<file path="config.mk">
export PLATFORM = asap7
export DESIGN_NAME = quant_sequencer
export DESIGN_NICKNAME = d
export VERILOG_FILES = /design/src/rtl/quant_pkg.sv /design/src/rtl/quant_sequencer_fp2i8.sv /design/src/rtl/quant_sequencer.sv
export SDC_FILE = /design/constraint.sdc
export NUM_CORES = 1
export LEC_CHECK = 0
export BUFFER_PORTS_ARGS = -buffer_cell BUFx3_ASAP7_75t_R
export CAP_MARGIN = 20
export CORE_UTILIZATION = 35
export CORNER = TC
export CTS_CLUSTER_DIAMETER = 40
export DETAILED_ROUTE_END_ITERATION = 10
export PLACE_DENSITY = 0.53
export SKIP_LAST_GASP = 1
export SYNTH_ARGS = -nofsm -noshare
export SYNTH_HDL_FRONTEND = slang
export SYNTH_SLANG_ARGS = --single-unit
export TNS_END_PERCENT = 1
</file>
<file path="constraint.sdc">
# times in ps, capacitances in fF
create_clock -name clk -period 5850 [get_ports clk]
set_input_delay 877.5 -clock clk [delete_from_list [all_inputs] [get_ports clk]]
set_output_delay 877.5 -clock clk [all_outputs]
set_load 5 [all_outputs]
</file>
<file path="src/rtl/quant_pkg.sv">
// Shared types and constants for the two-pass int8 quantization sequencer.
package quant_pkg;
  typedef enum logic [2:0] {IDLE, LOAD, SCALE, DRAIN, DONE} qseq_state_t;
  typedef logic [31:0] fp32_t;

  localparam fp32_t      FP32_ONE        = 32'h3F800000;
  localparam fp32_t      FP32_MIN_NORM   = 32'h00800000;
  localparam logic [7:0] FP_EXP_INF      = 8'hFF;
  localparam logic [7:0] SCALE_EXP_SHIFT = 8'd7;

  // amax/128: drop the exponent by 7, saturating to min-normal; zero/denormal amax maps to 1.0
  function automatic fp32_t scale_from_amax(input logic [30:0] amax);
    logic [7:0] e;
    e = amax[30:23];
    if (e == 8'd0)                 return FP32_ONE;
    else if (e <= SCALE_EXP_SHIFT) return FP32_MIN_NORM;
    else                           return {1'b0, e - SCALE_EXP_SHIFT, amax[22:0]};
  endfunction
endpackage

</file>
<file path="src/rtl/quant_sequencer_fp2i8.sv">
// fp32 -> int8 magnitude quantizer: q = min(trunc(x/scale), 127) for non-negative normal x.
module quant_sequencer_fp2i8
  import quant_pkg::*;
(
  input  fp32_t      x,
  input  fp32_t      scale,
  output logic [7:0] q
);
  logic [7:0]        ex, es;
  logic [23:0]       mx, ms;
  logic signed [9:0] d;
  logic [31:0]       num, quo;

  always_comb begin
    ex  = x[30:23];
    es  = scale[30:23];
    mx  = {1'b1, x[22:0]};
    ms  = {1'b1, scale[22:0]};
    d   = $signed({2'b00, ex}) - $signed({2'b00, es});
    num = '0;
    quo = '0;
    q   = '0;
    // mantissa ratio lies in (0.5, 2), so only d in 0..7 needs a real divide
    if (x[31] || scale[31] || ex == 8'd0 || es == 8'd0) q = 8'd0;
    else if (d >= 10'sd8)                               q = 8'd127;
    else if (d < 10'sd0)                                q = 8'd0;
    else begin
      num = {8'b0, mx} << d[2:0];
      quo = num / {8'b0, ms};
      q   = (quo > 32'd127) ? 8'd127 : quo[7:0];
    end
  end
endmodule

</file>
<file path="src/rtl/quant_sequencer.sv">
// Two-pass per-tensor int8 quantization controller: buffer + amax, derive scale, replay through quantizer.
module quant_sequencer
  import quant_pkg::*;
#(
  parameter int DEPTH = 16,
  parameter int CNT_W = $clog2(DEPTH) + 1
) (
  input  logic             clk,
  input  logic             rst,
  input  logic             start,
  input  logic [CNT_W-1:0] len,
  input  logic             in_valid,
  output logic             in_ready,
  input  logic [31:0]      in_data,
  output logic             out_valid,
  input  logic             out_ready,
  output logic [7:0]       out_data,
  output logic             out_last,
  output logic [31:0]      scale_out,
  output logic             busy,
  output logic             done,
  output logic             err
);
  localparam int              AW      = $clog2(DEPTH);
  localparam logic [CNT_W-1:0] DEPTH_C = CNT_W'(DEPTH);

  qseq_state_t      state, nstate;
  fp32_t            mem [DEPTH];
  logic [CNT_W-1:0] n, n_in, wr_ptr, rd_ptr;
  logic [30:0]      amax;
  fp32_t            wd, rd_word;
  logic [7:0]       q;
  logic             in_fire, out_load;

  assign n_in     = (len > DEPTH_C) ? DEPTH_C : len;
  assign in_ready = (state == LOAD);
  assign busy     = (state != IDLE);
  assign done     = (state == DONE);
  assign in_fire  = in_valid && in_ready;
  assign out_load = !out_valid || out_ready;
  // Inf/NaN words are zeroed before they can reach amax or the buffer
  assign wd       = (in_data[30:23] == FP_EXP_INF) ? 32'h0 : in_data;
  assign rd_word  = mem[rd_ptr[AW-1:0]];

  quant_sequencer_fp2i8 u_fp2i8 (
    .x     ({1'b0, rd_word[30:0]}),
    .scale (scale_out),
    .q     (q)
  );

  always_ff @(posedge clk) begin
    if (rst) state <= IDLE;
    else     state <= nstate;
  end

  always_comb begin
    nstate = state;
    case (state)
      IDLE:    if (start) nstate = (n_in == '0) ? DONE : LOAD;
      LOAD:    if (in_fire && wr_ptr == n - CNT_W'(1)) nstate = SCALE;
      SCALE:   nstate = DRAIN;
      DRAIN:   if (out_valid && out_ready && out_last) nstate = DONE;
      DONE:    nstate = IDLE;
      default: nstate = IDLE;
    endcase
  end

  always_ff @(posedge clk) begin
    if (state == LOAD && in_fire) mem[wr_ptr[AW-1:0]] <= wd;
  end

  always_ff @(posedge clk) begin
    if (rst) begin
      n         <= '0;
      wr_ptr    <= '0;
      rd_ptr    <= '0;
      amax      <= '0;
      err       <= 1'b0;
      scale_out <= FP32_ONE;
      out_valid <= 1'b0;
      out_data  <= '0;
      out_last  <= 1'b0;
    end else begin
      case (state)
        IDLE: if (start) begin
          n      <= n_in;
          wr_ptr <= '0;
          rd_ptr <= '0;
          amax   <= '0;
          err    <= 1'b0;
        end
        LOAD: if (in_fire) begin
          wr_ptr <= wr_ptr + CNT_W'(1);
          if (in_data[30:23] == FP_EXP_INF) err <= 1'b1;
          if (wd[30:0] > amax) amax <= wd[30:0];
        end
        SCALE: scale_out <= scale_from_amax(amax);
        DRAIN: if (out_load) begin
          if (rd_ptr != n) begin
            out_valid <= 1'b1;
            out_data  <= rd_word[31] ? (8'd0 - q) : q;
            out_last  <= (rd_ptr == n - CNT_W'(1));
            rd_ptr    <= rd_ptr + CNT_W'(1);
          end else begin
            out_valid <= 1'b0;
            out_last  <= 1'b0;
          end
        end
        default: begin
          out_valid <= 1'b0;
          out_last  <= 1'b0;
        end
      endcase
    end
  end
endmodule

</file>
### Word level (Yosys, flattened, before mapping)

Memory sizes are Yosys's and may differ from the RTL's. A register that Yosys moved wholly into a read port is not among the register bits.
Cells that the tools add are included.

* add/sub/neg operators: 6
* multipliers: 0
* div/mod/pow operators: 1
* magnitude comparators: 6
* equality and inequality tests: 16
* shift operators: 1
* mux-type cells: 38
* bitwise gates (word level): 1
* reductions and logical operators: 26

Operators by type and width (count)
* 31-bit 2-to-1 mux: 5
* 31-bit case mux with 2 select lines: 1
* 8-bit 2-to-1 mux: 5
* 32-bit by 24-bit divider with 32-bit output: 1
* 32-bit by 7-bit > comparator with 1-bit output, second input constant: 1
* 32-bit 2-to-1 mux: 1
* 24-bit by 3-bit << shifter with 32-bit output: 1
* 31-bit > comparator: 1
* 5-bit 2-to-1 mux: 5
* 8-bit logical NOT: 3
* 5-bit case mux with 2 select lines: 2
* 3-bit 2-to-1 mux: 4
* 3-bit case mux with 4 select lines: 1
* 4-bit AND reduction: 3
* 5-bit by 1-bit adder with 5-bit output, second input constant: 2
* 5-bit equality test: 2
* 10-bit by 5-bit greater-or-equal comparator with 1-bit output, second input constant: 1
* 10-bit by 1-bit < comparator with 1-bit output, second input constant: 1
* 1-bit 2-to-1 mux: 9
* 3-bit AND reduction: 3
* 8-bit by 8-bit subtractor with 9-bit output: 1
* 8-bit equality test, second input constant: 1
* 8-bit by 3-bit <= comparator with 1-bit output, second input constant: 1
* 4-bit 2-to-1 mux: 2
* 21 further kinds: 38

* register bits: 92
* latch bits: 0
* RAM bits: 512
* ROM bits: 0
* input bits: 42
* output and inout bits: 46
* word-level logic and storage cells: 106
* memories: 1

Memory list
* mem: depth 16, bits a word 32, rd ports 1, clocked after Yosys merged registers in 1, wr ports 1, RTL line quant_sequencer.sv:28 `fp32_t mem [DEPTH];`

### Depth between registers and ports, before layout

Gate-level depths: netlist of run 1.

* word-level depth: 10
* depth in mapped cells: 100
* gate-level depth less buffers: 79

### Modules after synthesis

Synthesis of run 1 repeated with hierarchy kept, for this count alone.

* cells, all modules: 6558
* area total of the unflattened synthesis: 768.424 um^2

Modules (own cells, without submodules)
* quant_sequencer: times used 1, cells an instance 3537, area an instance 430.985 um^2, seq. area each 177.001 um^2
* quant_sequencer_fp2i8: times used 1, cells an instance 3021, area an instance 337.440 um^2, seq. area each 0.000 um^2

### Worst setup path before layout of run 1

OpenSTA, ideal clock, no wires.

* path type: reg-to-reg
* start point: register with a tool-made name
* end point: register out_data[4]
* setup time: 5.7 ps
* data arrival time: 2961.7 ps
* data required time: 5844.3 ps
* path slack: 2882.6 ps
* cell stages (with the launch flop): 97
* path buffers: 20
* period minus slack after synthesis: 2967.4 ps
* cells stage by stage: DFFHQNx1 -> BUFx6f -> BUFx2 -> BUFx2 -> BUFx2 -> BUFx2 -> BUFx2 -> NAND2x1 -> OA211x2 -> OR3x1 -> AND3x1 -> AO21x1 -> FAx1 -> FAx1 -> BUFx2 -> BUFx2 -> BUFx2 -> BUFx2 -> (+61 left out) -> AO21x1 -> AO21x1 -> AO21x1 -> AO21x1 -> AO21x2 -> BUFx6f -> NAND2x2 -> AND4x1 -> AND3x1 -> XNOR2x2 -> OR4x1 -> AOI221x1 -> OA211x2 -> NOR2x1 -> OAI21x1 -> AOI21x1 -> OA211x2 -> AO21x2

RTL lines
* to (signal assigned): RTL line quant_sequencer.sv:101 `out_data <= rd_word[31] ? (8'd0 - q) : q;`
* to (decl): RTL line quant_sequencer.sv:17 `output logic [7:0] out_data,`

==> flow_metrics.py, run 1 <==
metrics = {
    "min_path": {
        "min_path_cells": 2,
        "hold_end": "mem[4][23]$_DFFE_PP_",
        "worstHoldStart": "mem[4][23]$_DFFE_PP_",
        "hold_class": "flip-flop to flip-flop",
    },
    "worst_setup_path": {
        "startpoint_type": "flip-flop",
        "reg2reg_to": "out_data[4]$_SDFFE_PP0P_",
        "reg2reg_slack_ps": 2032,
        "cp.buffers_inverters": 6,
        "required_ps": 5929,
        "crit_slowest_cell": "AO21x1",
        "critPathTopFamily": "compound AO/OA/AOI/OAI gates",
        "crit_type": "flip-flop to flip-flop",
        "worstPathMaxFanout": 79,
        "arrival_ps": 3897,
        "worst_path_most_repeated_cell": "AO21x1",
        "cp-end-kind": "flip-flop",
        "reg2reg_depth": 84,
        "cpPeakStageDelay_ps": 135,
    },
    "cts": {
        "cts_tree": "done",
        "cts_setup_buffers": 0,
        "cts_made_buffers": 34,
        "path_clk_slew_ps": 18,
        "cts-root-buf": "BUFx16f",
        "hold_buffers": 0,
        "clock_path_buffers": 3,
        "clk_latency_ps": 88,
        "clock-sinks": 607,
        "cts_max_level": 2,
        "post_cts_resized": 0,
    },
    "yosys": {
        "synth_top_area_share_pct": 23.43,
        "synth_cell_type_count": 56,
        "syn_inst": 6307,
        "synthesis.area_um2": 755.5,
        "ys_seq_area_share_pct": 23.43,
        "synth_ff_type": "DFFHQNx1",
        "yosys-top-cells-area": "DFFHQNx1 23%, AO21x1 10%, NOR2x1 7.6%",
        "ys_ff_latch": 607,
        "syn_nets": 6357,
        "synth_area_per_cell_um2": 0.1198,
        "async_reset_ff_share_pct": 0,
        "yosysMostFrequentCell": "AO21x1",
        "yosys.area.top_type": "DFFHQNx1",
        "yosys-top-cells-count": "886 x AO21x1, 659 x NOR2x1, 607 x DFFHQNx1, 436 x BUFx2, 431 x INVx1",
        "yosysWarnings": 1,
    },
    "drt": {
        "vias_per_cell": 9.004,
        "dr.first_iter.drc_count": 1432,
        "detail_route.wl_per_cell_um": 3.343,
        "wirelength_um": 21610,
        "drt-m2-wl_um": 9155,
        "via_count": 58200,
        "drc": 0,
        "ant_nets": 0,
        "m4WireLength_um": 1684,
        "m3_length_um": 10430,
        "drt_first_pass_iters": 4,
    },
    "place": {
        "routabilityCongestion": 0.5963,
        "placed_cells": 6402,
        "port_buffers": 86,
        "hpwlAfterDp_um": 14990,
        "place_ws_ps": 2072,
    },
    "flow_run": {
        "drv_cap": 0,
    },
    "grt": {
        "grt_pass1_vias": 48400,
        "grtUsageTotal_pct": 10.42,
        "grt_pass1_wl_um": 30520,
        "gr-total-overflow": 0,
        "grt_max_degree": 141,
    },
    "sta": {
        "post-route-period-util_pct": 65.26,
        "drv_slew": 0,
        "grt_setup_unrepaired": "false",
        "setup_viol": 0,
        "worst_pin_slew_ps": 304.2,
        "period_needed_ps": 3818,
        "fin_skew_ps": 10.41,
        "fmaxAchievable_ghz": 0.2619,
        "hold_viol_final": 0,
        "setup_tns_ps": 0,
        "relSlewSlack_pct": 4.929,
        "setup_slack_ps": 2032,
    },
    "die": {
        "die-width_um": 48.46,
        "num_rows": 171,
        "core_um2": 2142,
        "dieArea_um2": 2348,
        "dieHeight_um": 48.46,
        "floorplan.initialDensity_pct": 35.28,
        "num_io_pins": 88,
    },
    "finish": {
        "layout.cells.non_filler": 6464,
        "areaGrowthSynthToFinish_pct": 1.017,
        "fillers": 10330,
        "drive_gt1_share_pct": 32.85,
        "fin_nets": 6061,
        "antenna_cells": 0,
    },
    "run_status": {
        "status": "completed",
    },
}
state kept, by name, summed over array words and instances (netlist names), named ones only:
signal / count
scale_out: 31
out_valid: 1
out_last: 1
wr_ptr: 5
rd_ptr: 5
n: 5
state: 3
amax: 31
out_data: 8
err: 1
mem: 512
metal layers:
layer / part of all wire, % / vias up / global-route usage [%]
M7: 0 / - / 0
M6: 0 / 0 / 0
M5: 1.6 / 0 / 1.205
M4: 7.8 / 249 / 1.305
M3: 48 / 3128 / 21.39
M2: 42 / 33330 / 26.45
M1: - / 21490 / -
cell type report:
type | instances | area, um2 | share of cell area, %
clock buffers | 48 | 16.64 | 2.180
multi-input cells | 4757 | 519.8 | 68.11
inverters | 433 | 19.00 | 2.489
well taps | 428 | 12.48 | 1.635
tie cells | 1 | 0.04374 | 0.005731
clock inverters | 13 | 1.720 | 0.2254
flip-flops and latches | 607 | 177.1 | 23.20
repair buffers | 177 | 16.42 | 2.151
cell usage in the layout, fill, tap and decap left out, types with 115 or more instances in the layout:
cell | netlist | final
OA21x2 | 201 | 201
NAND2x1 | 417 | 417
OR3x1 | 170 | 170
OA211x2 | 336 | 336
AND2x2 | 336 | 336
AND3x1 | 168 | 168
MAJx2 | 130 | 130
DFFHQNx1 | 607 | 605
BUFx3 | 48 | 167
AO21x1 | 886 | 886
NOR2x1 | 659 | 659
XNOR2x2 | 343 | 343
AOI21x1 | 115 | 115
INVx1 | 431 | 430
worst max-delay path by stage:
stage | cells past startpoint | start | to | slack, ps
4_1_cts | 84 | flip-flop | out_data[4]$_SDFFE_PP0P_ | 2064
3_3_place_gp | 84 | flip-flop | out_data[4]$_SDFFE_PP0P_ | 2094
3_5_place_dp | 84 | flip-flop | out_data[4]$_SDFFE_PP0P_ | 2072
6_report | 84 | flip-flop | out_data[4]$_SDFFE_PP0P_ | 2032
5_1_grt | 84 | flip-flop | out_data[4]$_SDFFE_PP0P_ | 1910
2_1_floorplan | 96 | flip-flop | out_data[4]$_SDFFE_PP0P_ | 2883
cells by family after synthesis:
kind of cell	share of synthesized area [%]
adder cells (fa/ha/maj)	2.474
AND/OR/NAND/NOR	25.98
buffers and inverters	7.760
other	0.005790
flip-flops	23.43
XOR/XNOR	8.738
AO/OA/AOI/OAI	31.61
per-stage QoR:
| stage | hold WS (ps) | cell area (um2) | util [%] |
|---|---|---|---|
| global route | 72.98 | 763.2 | 35.64 |
| detailed placement | 70.94 | 744.4 | 34.76 |
| global placement | 71.04 | 744.4 | 34.76 |
| floorplan | 69.27 | 755.5 | - |
| CTS | 71.82 | 762.7 | 35.61 |
| finish | 71.76 | 763.2 | 35.64 |
worst reg2reg max path, delay by kind of cell, from the launching register on:
| family | cells | stage delay, ps |
|---|---|---|
| flip-flops | 1 | 118 |
| buffers and inverters | 6 | 462 |
| adder cells (fa/ha/maj) | 2 | 92 |
| AND/OR/NAND/NOR | 30 | 1403 |
| AO/OA/AOI/OAI | 41 | 1559 |
| XOR/XNOR | 5 | 178 |
Power of run 1 is left out: the tool's default activity adds up to more than one toggle a clock period on the data nets, which glitch-free logic cannot reach.
==> inputs of run 2 (changes only) <==
--- a/config.mk
+++ b/config.mk
@@ -5,13 +5,14 @@
 export SDC_FILE = /design/constraint.sdc
 export NUM_CORES = 1
 export LEC_CHECK = 0
+export ABC_AREA = 1
 export BUFFER_PORTS_ARGS = -buffer_cell BUFx3_ASAP7_75t_R
 export CAP_MARGIN = 20
 export CORE_UTILIZATION = 35
 export CORNER = TC
 export CTS_CLUSTER_DIAMETER = 40
 export DETAILED_ROUTE_END_ITERATION = 10
-export PLACE_DENSITY = 0.53
+export PLACE_DENSITY = 0.55
 export SKIP_LAST_GASP = 1
 export SYNTH_ARGS = -nofsm -noshare
 export SYNTH_HDL_FRONTEND = slang
==> constraint.sdc (replaced) <==
# times in ps, capacitances in fF
create_clock -name clk -period 3140 [get_ports clk]
set_input_delay 471 -clock clk [delete_from_list [all_inputs] [get_ports clk]]
set_output_delay 471 -clock clk [all_outputs]
set_load 5 [all_outputs]
==> run 2 against run 1 <==
Final area up 13%. Cell count up 22%. Synthesized cell count up 19%. Area after synthesis up 11%. Maximum frequency up 26%. Critical endpoint is now out_data[3]$_SDFFE_PP0P_. Flip-flop and latch count unchanged. Clock-buffer cell count up 5. Die area up 11%. Register-to-register slack worse by 1900 ps. Non-clock buffer count up 89. Highest routed layer unchanged. Clock skew up 1.8 ps. First-iteration DRC count down 34%.
==> flow_metrics.py, run 2 <==
metrics = {
    "run_status": {
        "status": "completed",
    },
    "worst_setup_path": {
        "crit_type": "flip-flop to flip-flop",
        "cpPeakStageDelay_ps": 97,
        "arrival_ps": 3113,
        "reg2reg_to": "out_data[3]$_SDFFE_PP0P_",
        "worstPathMaxFanout": 91,
        "setup.worst_path.end": "out_data[3]$_SDFFE_PP0P_",
        "reg2reg_depth": 98,
        "cp-end-kind": "flip-flop",
        "reg2reg_slack_ps": 101,
        "crit_slowest_cell": "DFFHQNx3",
        "startpoint_type": "flip-flop",
        "required_ps": 3214,
    },
    "grt": {
        "gr-total-overflow": 0,
        "grt_pass1_vias": 55250,
        "grt_max_degree": 92,
        "grt_pass1_wl_um": 34930,
        "grtUsageTotal_pct": 10.84,
    },
    "yosys": {
        "ys_seq_area_share_pct": 21.11,
        "synth_area_per_cell_um2": 0.1113,
        "syn_inst": 7531,
        "synth_cell_type_count": 45,
        "synthesis.area_um2": 838.5,
        "yosys-top-cells-area": "DFFHQNx1 21%, AOI21x1 13%, NOR2x1 12%",
        "ys_ff_latch": 607,
        "syn_nets": 7581,
        "yosysMostFrequentCell": "NOR2x1",
        "yosys.area.top_type": "DFFHQNx1",
        "synth_ff_type": "DFFHQNx1",
        "synth_top_area_share_pct": 21.11,
        "async_reset_ff_share_pct": 0,
        "yosysWarnings": 1,
        "yosys-top-cells-count": "1186 x NOR2x1, 988 x AO21x1, 919 x AOI21x1, 821 x NAND2x1, 765 x INVx1",
    },
    "finish": {
        "largest_register_ffs": 512,
        "areaGrowthSynthToFinish_pct": 2.681,
        "antenna_cells": 0,
        "layout.cells.non_filler": 7860,
        "final_cell_mix": "1187 x NOR2x1, 987 x AO21x1, 919 x AOI21x1, 819 x NAND2x1, 761 x INVx1",
        "drive_gt1_share_pct": 12.05,
        "final_common_cell": "NOR2x1",
        "fillers": 11560,
        "fin_nets": 7433,
    },
    "drt": {
        "dr.first_iter.drc_count": 949,
        "vias_per_cell": 8.236,
        "detail_route.wl_per_cell_um": 3.093,
        "m4WireLength_um": 2028,
        "m3_length_um": 11920,
        "drt_first_pass_iters": 4,
        "wirelength_um": 24310,
        "drt-m2-wl_um": 9982,
        "via_count": 64740,
        "drc": 0,
        "ant_nets": 0,
    },
    "sta": {
        "post-route-period-util_pct": 96.79,
        "relSlewSlack_pct": 2.788,
        "period_needed_ps": 3039,
        "setup_viol": 0,
        "fin_skew_ps": 12.20,
        "grt_setup_unrepaired": "false",
        "hold_viol_final": 0,
        "drv_slew": 0,
        "fmaxAchievable_ghz": 0.3290,
        "setup_slack_ps": 100.8,
        "worst_pin_slew_ps": 311.1,
    },
    "cts": {
        "hold_buffers": 0,
        "clock_path_buffers": 3,
        "clock-sinks": 607,
        "cts_made_buffers": 34,
        "clk_latency_ps": 89,
        "cts_max_level": 2,
        "cts-root-buf": "BUFx16f",
        "cts_tree": "done",
        "path_clk_slew_ps": 16,
    },
    "place": {
        "hpwlAfterDp_um": 17720,
        "routabilityCongestion": 0.6116,
        "placed_cells": 7739,
        "place_ws_ps": -205.1,
        "port_buffers": 86,
    },
    "die": {
        "num_io_pins": 88,
        "core_um2": 2375,
        "dieArea_um2": 2595,
        "floorplan.initialDensity_pct": 35.31,
        "num_rows": 180,
        "dieHeight_um": 50.95,
        "die-width_um": 50.95,
    },
    "flow_run": {
        "drv_cap": 0,
    },
    "min_path": {
        "min_path_cells": 2,
        "hold_class": "flip-flop to flip-flop",
    },
}
==> run 2: kinds of logic (layout without fill, tap and decap cells) <==
logic type                 Yosys count  count (layout)  share of synthesized area (%)
AOI/OAI and AO/OA                 2787            2788                          35.46
other                                1               1                       0.005216
xor gates and xnor gates           194             194                          3.711
DFF                                607             607                          21.11
buffers and inverters             1230            1099                          8.464
adders and majority gates           27              27                         0.4921
and+or+nand+nor                   2685            2693                          30.76
==> run 2: layout make-up <==
class / count / area (um2) / share of cell area, %
flip-flops and latches: 607 / 177.1 / 20.57
clock inverters: 9 / 1.152 / 0.1338
well taps: 451 / 13.15 / 1.527
tie cells: 1 / 0.04374 / 0.005080
multi-input cells: 5702 / 592.1 / 68.76
inverters: 771 / 34.22 / 3.974
repair buffers: 266 / 26.23 / 3.046
clock buffers: 53 / 17.04 / 1.980
==> run 2: layer usage <==
metal	vias up	share of wire, %	GRT usage, %
M1	24480	-	-
M2	36770	41	27.07
M3	3253	49	22.37
M4	234	8.3	1.789
M5	0	1.6	1.196
M6	0	0	0
M7	-	0	0
==> run 2: worst max-delay path: cells and delay by family, from the launching register on <==
family	cells	cell delay (ps)
buffers and inverters	15	519
DFF	1	97
adders and majority gates	1	32
and+or+nand+nor	57	1624
AOI/OAI and AO/OA	25	552
==> run 2: through the flow <==
step	setup TNS, ps	area [um2]	hold WS, ps	util, %
2_1_floorplan	0	838.5	64.41	-
3_3_place_gp	-1242	835.7	67.51	35.18
3_5_place_dp	-1495	835.7	67.01	35.18
4_1_cts	0	857.0	68.32	36.08
5_1_grt	0	861.0	70.69	36.25
6_report	0	861.0	68.28	36.25
==> run 2: timing repair <==
| item | 4_1_cts | 5_1_grt |
|---|---|---|
| cloned | 7 | 2 |
| resized for setup | 9 | 5 |
| endpoints found under the hold margin | 0 | 0 |
| setup endpoints to repair | 8 | 8 |
| pin swaps | 10 | 11 |
| setup buffers | 16 | 34 |
==> run 2: worst min path at each step <==
stage	start	end	slack, ps
after CTS	out_data[5]$_SDFFE_PP0P_	out_data[5]$_SDFFE_PP0P_	68
after detailed placement	out_last$_SDFFE_PP0P_	out_last$_SDFFE_PP0P_	67
final	out_data[5]$_SDFFE_PP0P_	out_data[5]$_SDFFE_PP0P_	68
after floorplan	out_data[3]$_SDFFE_PP0P_	out_data[3]$_SDFFE_PP0P_	64
after global placement	out_data[4]$_SDFFE_PP0P_	out_data[4]$_SDFFE_PP0P_	68
after global routing	out_data[5]$_SDFFE_PP0P_	out_data[5]$_SDFFE_PP0P_	71
Power of run 2 is left out for the same reason.
==> inputs of run 3 (changes only) <==
--- a/config.mk
+++ b/config.mk
@@ -12,7 +12,8 @@
 export CORNER = TC
 export CTS_CLUSTER_DIAMETER = 40
 export DETAILED_ROUTE_END_ITERATION = 10
-export PLACE_DENSITY = 0.55
+export PLACE_DENSITY = 0.53
+export RECOVER_POWER = 100
 export SKIP_LAST_GASP = 1
 export SYNTH_ARGS = -nofsm -noshare
 export SYNTH_HDL_FRONTEND = slang
==> constraint.sdc (replaced) <==
# times in ps, capacitances in fF
create_clock -name clk -period 3170 [get_ports clk]
set_input_delay 475.5 -clock clk [delete_from_list [all_inputs] [get_ports clk]]
set_output_delay 475.5 -clock clk [all_outputs]
set_load 5 [all_outputs]
==> run 3 against run 2 <==
The flow now finishes with violations (slew limit). First-iteration DRC count is 7.9% higher. Non-clock buffer count is 9 lower. Via count hardly changed. Hold slack worse by 0.54 ps. Critical path type unchanged. Maximum frequency is 1.3% lower. Routed wire length is 0.12% lower. Critical path depth stayed put. Die area stayed put. Flip-flop and latch count stayed put. Sequential share of layout area hardly changed.
==> flow_metrics.py, run 3 (synthesized netlist as in run 2, its figures left out) <==
metrics = {
    "run_status": {
        "status": "complete, but fails checks",
        "violations": "slew limit",
    },
    "worst_setup_path": {
        "worstPathMaxFanout": 46,
        "crit_type": "flip-flop to flip-flop",
        "startpoint_type": "flip-flop",
        "cp-end-kind": "flip-flop",
        "cpPeakStageDelay_ps": 101,
        "required_ps": 3245,
        "crit_slowest_cell": "FAx1",
        "reg2reg_depth": 98,
        "worst_path_most_repeated_cell": "NAND2x1",
        "arrival_ps": 3153,
    },
    "grt": {
        "grtUsageTotal_pct": 10.80,
        "grt_max_degree": 107,
        "grt_pass1_vias": 55300,
        "gr-total-overflow": 0,
        "grt_pass1_wl_um": 34780,
    },
    "drt": {
        "dr.first_iter.drc_count": 1024,
        "drc": 0,
        "via_count": 64740,
        "ant_nets": 0,
        "vias_per_cell": 8.249,
        "drt_first_pass_iters": 4,
        "detail_route.wl_per_cell_um": 3.094,
        "wirelength_um": 24280,
    },
    "die": {
        "core_um2": 2375,
        "die-width_um": 50.95,
        "dieArea_um2": 2595,
        "num_rows": 180,
        "floorplan.initialDensity_pct": 35.31,
        "num_io_pins": 88,
        "dieHeight_um": 50.95,
    },
    "cts": {
        "cts_tree": "done",
        "cts_max_level": 2,
        "path_clk_slew_ps": 17,
        "clk_latency_ps": 88,
        "clock_path_buffers": 3,
        "cts-root-buf": "BUFx16f",
        "cts_made_buffers": 35,
        "clock-sinks": 607,
        "hold_buffers": 0,
    },
    "flow_run": {
        "drv_cap": 0,
    },
    "sta": {
        "hold_ws_ps": 67.74,
        "period_needed_ps": 3078,
        "grt_setup_unrepaired": "true",
        "hold_viol_final": 0,
        "fin_skew_ps": 9.882,
        "relSlewSlack_pct": -29.63,
        "fmaxAchievable_ghz": 0.3249,
        "setup_slack_ps": 92.37,
        "drv_slew": 381,
        "post-route-period-util_pct": 97.09,
        "worst_pin_slew_ps": 414.8,
        "setup_viol": 0,
        "setup_tns_ps": 0,
    },
    "place": {
        "hpwlAfterDp_um": 17570,
        "routabilityCongestion": 0.6107,
        "port_buffers": 86,
        "place_ws_ps": -168.8,
    },
    "finish": {
        "fillers": 11800,
        "drive_gt1_share_pct": 11.91,
        "final_common_cell": "NOR2x1",
        "areaGrowthSynthToFinish_pct": 2.497,
        "seqCellArea_um2": 177.1,
        "final_cell_mix": "1187 x NOR2x1, 987 x AO21x1, 919 x AOI21x1, 819 x NAND2x1, 761 x INVx1",
        "largest_register_ffs": 512,
        "multi_input_area_um2": 591.9,
        "antenna_cells": 0,
        "fin_nets": 7424,
    },
    "min_path": {
        "hold_class": "flip-flop to flip-flop",
        "worstHoldStart": "out_data[4]$_SDFFE_PP0P_",
        "min_path_cells": 2,
    },
}
[run 3: path summary, 6_finish.rpt]
kind | to | slack, ps
worst max-delay path | out_data[3]$_SDFFE_PP0P_ | 92
worst min-delay path | out_data[4]$_SDFFE_PP0P_ | 68
worst max register to register | out_data[3]$_SDFFE_PP0P_ | 92
worst min register to register | out_data[4]$_SDFFE_PP0P_ | 68
[run 3: critical path: cells and delay by family (launching register included)]
kind	cells	cell delay [ps]
AOI/OAI and AO/OA	25	573
xor gates and xnor gates	1	48
adders and majority gates	1	101
buffers and inverters	14	540
DFF	1	89
and+or+nand+nor	57	1539
[run 3: routing by layer]
layer  GRT usage [%]  part of all wire [%]  routed length, um
M7                 0                     0                  0
M6                 0                     0                  0
M2             26.88                    41              10040
M4             1.775                   8.1               1976
M5            0.9495                   1.1                273
M3             22.56                    49              11990
[run 3: timing repair]
item / CTS / global route
gates resized for setup: 7 / 4
setup buffers: 12 / 35
endpoints found under the setup margin: 8 / 8
cloned: 6 / 2
pin swaps: 9 / 11
[run 3: layout make-up]
class	count	share of cell area, %
Multi-Input combinational cell	5701	68.86
Sequential cell	607	20.61
Inverter	771	3.958
Timing Repair Buffer	257	2.928
Clock buffer	50	1.964
Tap cell	451	1.530
Clock inverter	10	0.1442
Tie cell	1	0.005089
[run 3: stage by stage]
step                      std cells  utilization [%]  cell area, um2
after global routing           7848            36.19           859.5
after detailed placement       7732            35.17           835.4
final                          7848            36.19           859.5
after CTS                      7810            36.04           856.0
after floorplan                7531                -           838.5
after global placement         7731            35.16           835.2
Power of run 3 is left out for the same reason.
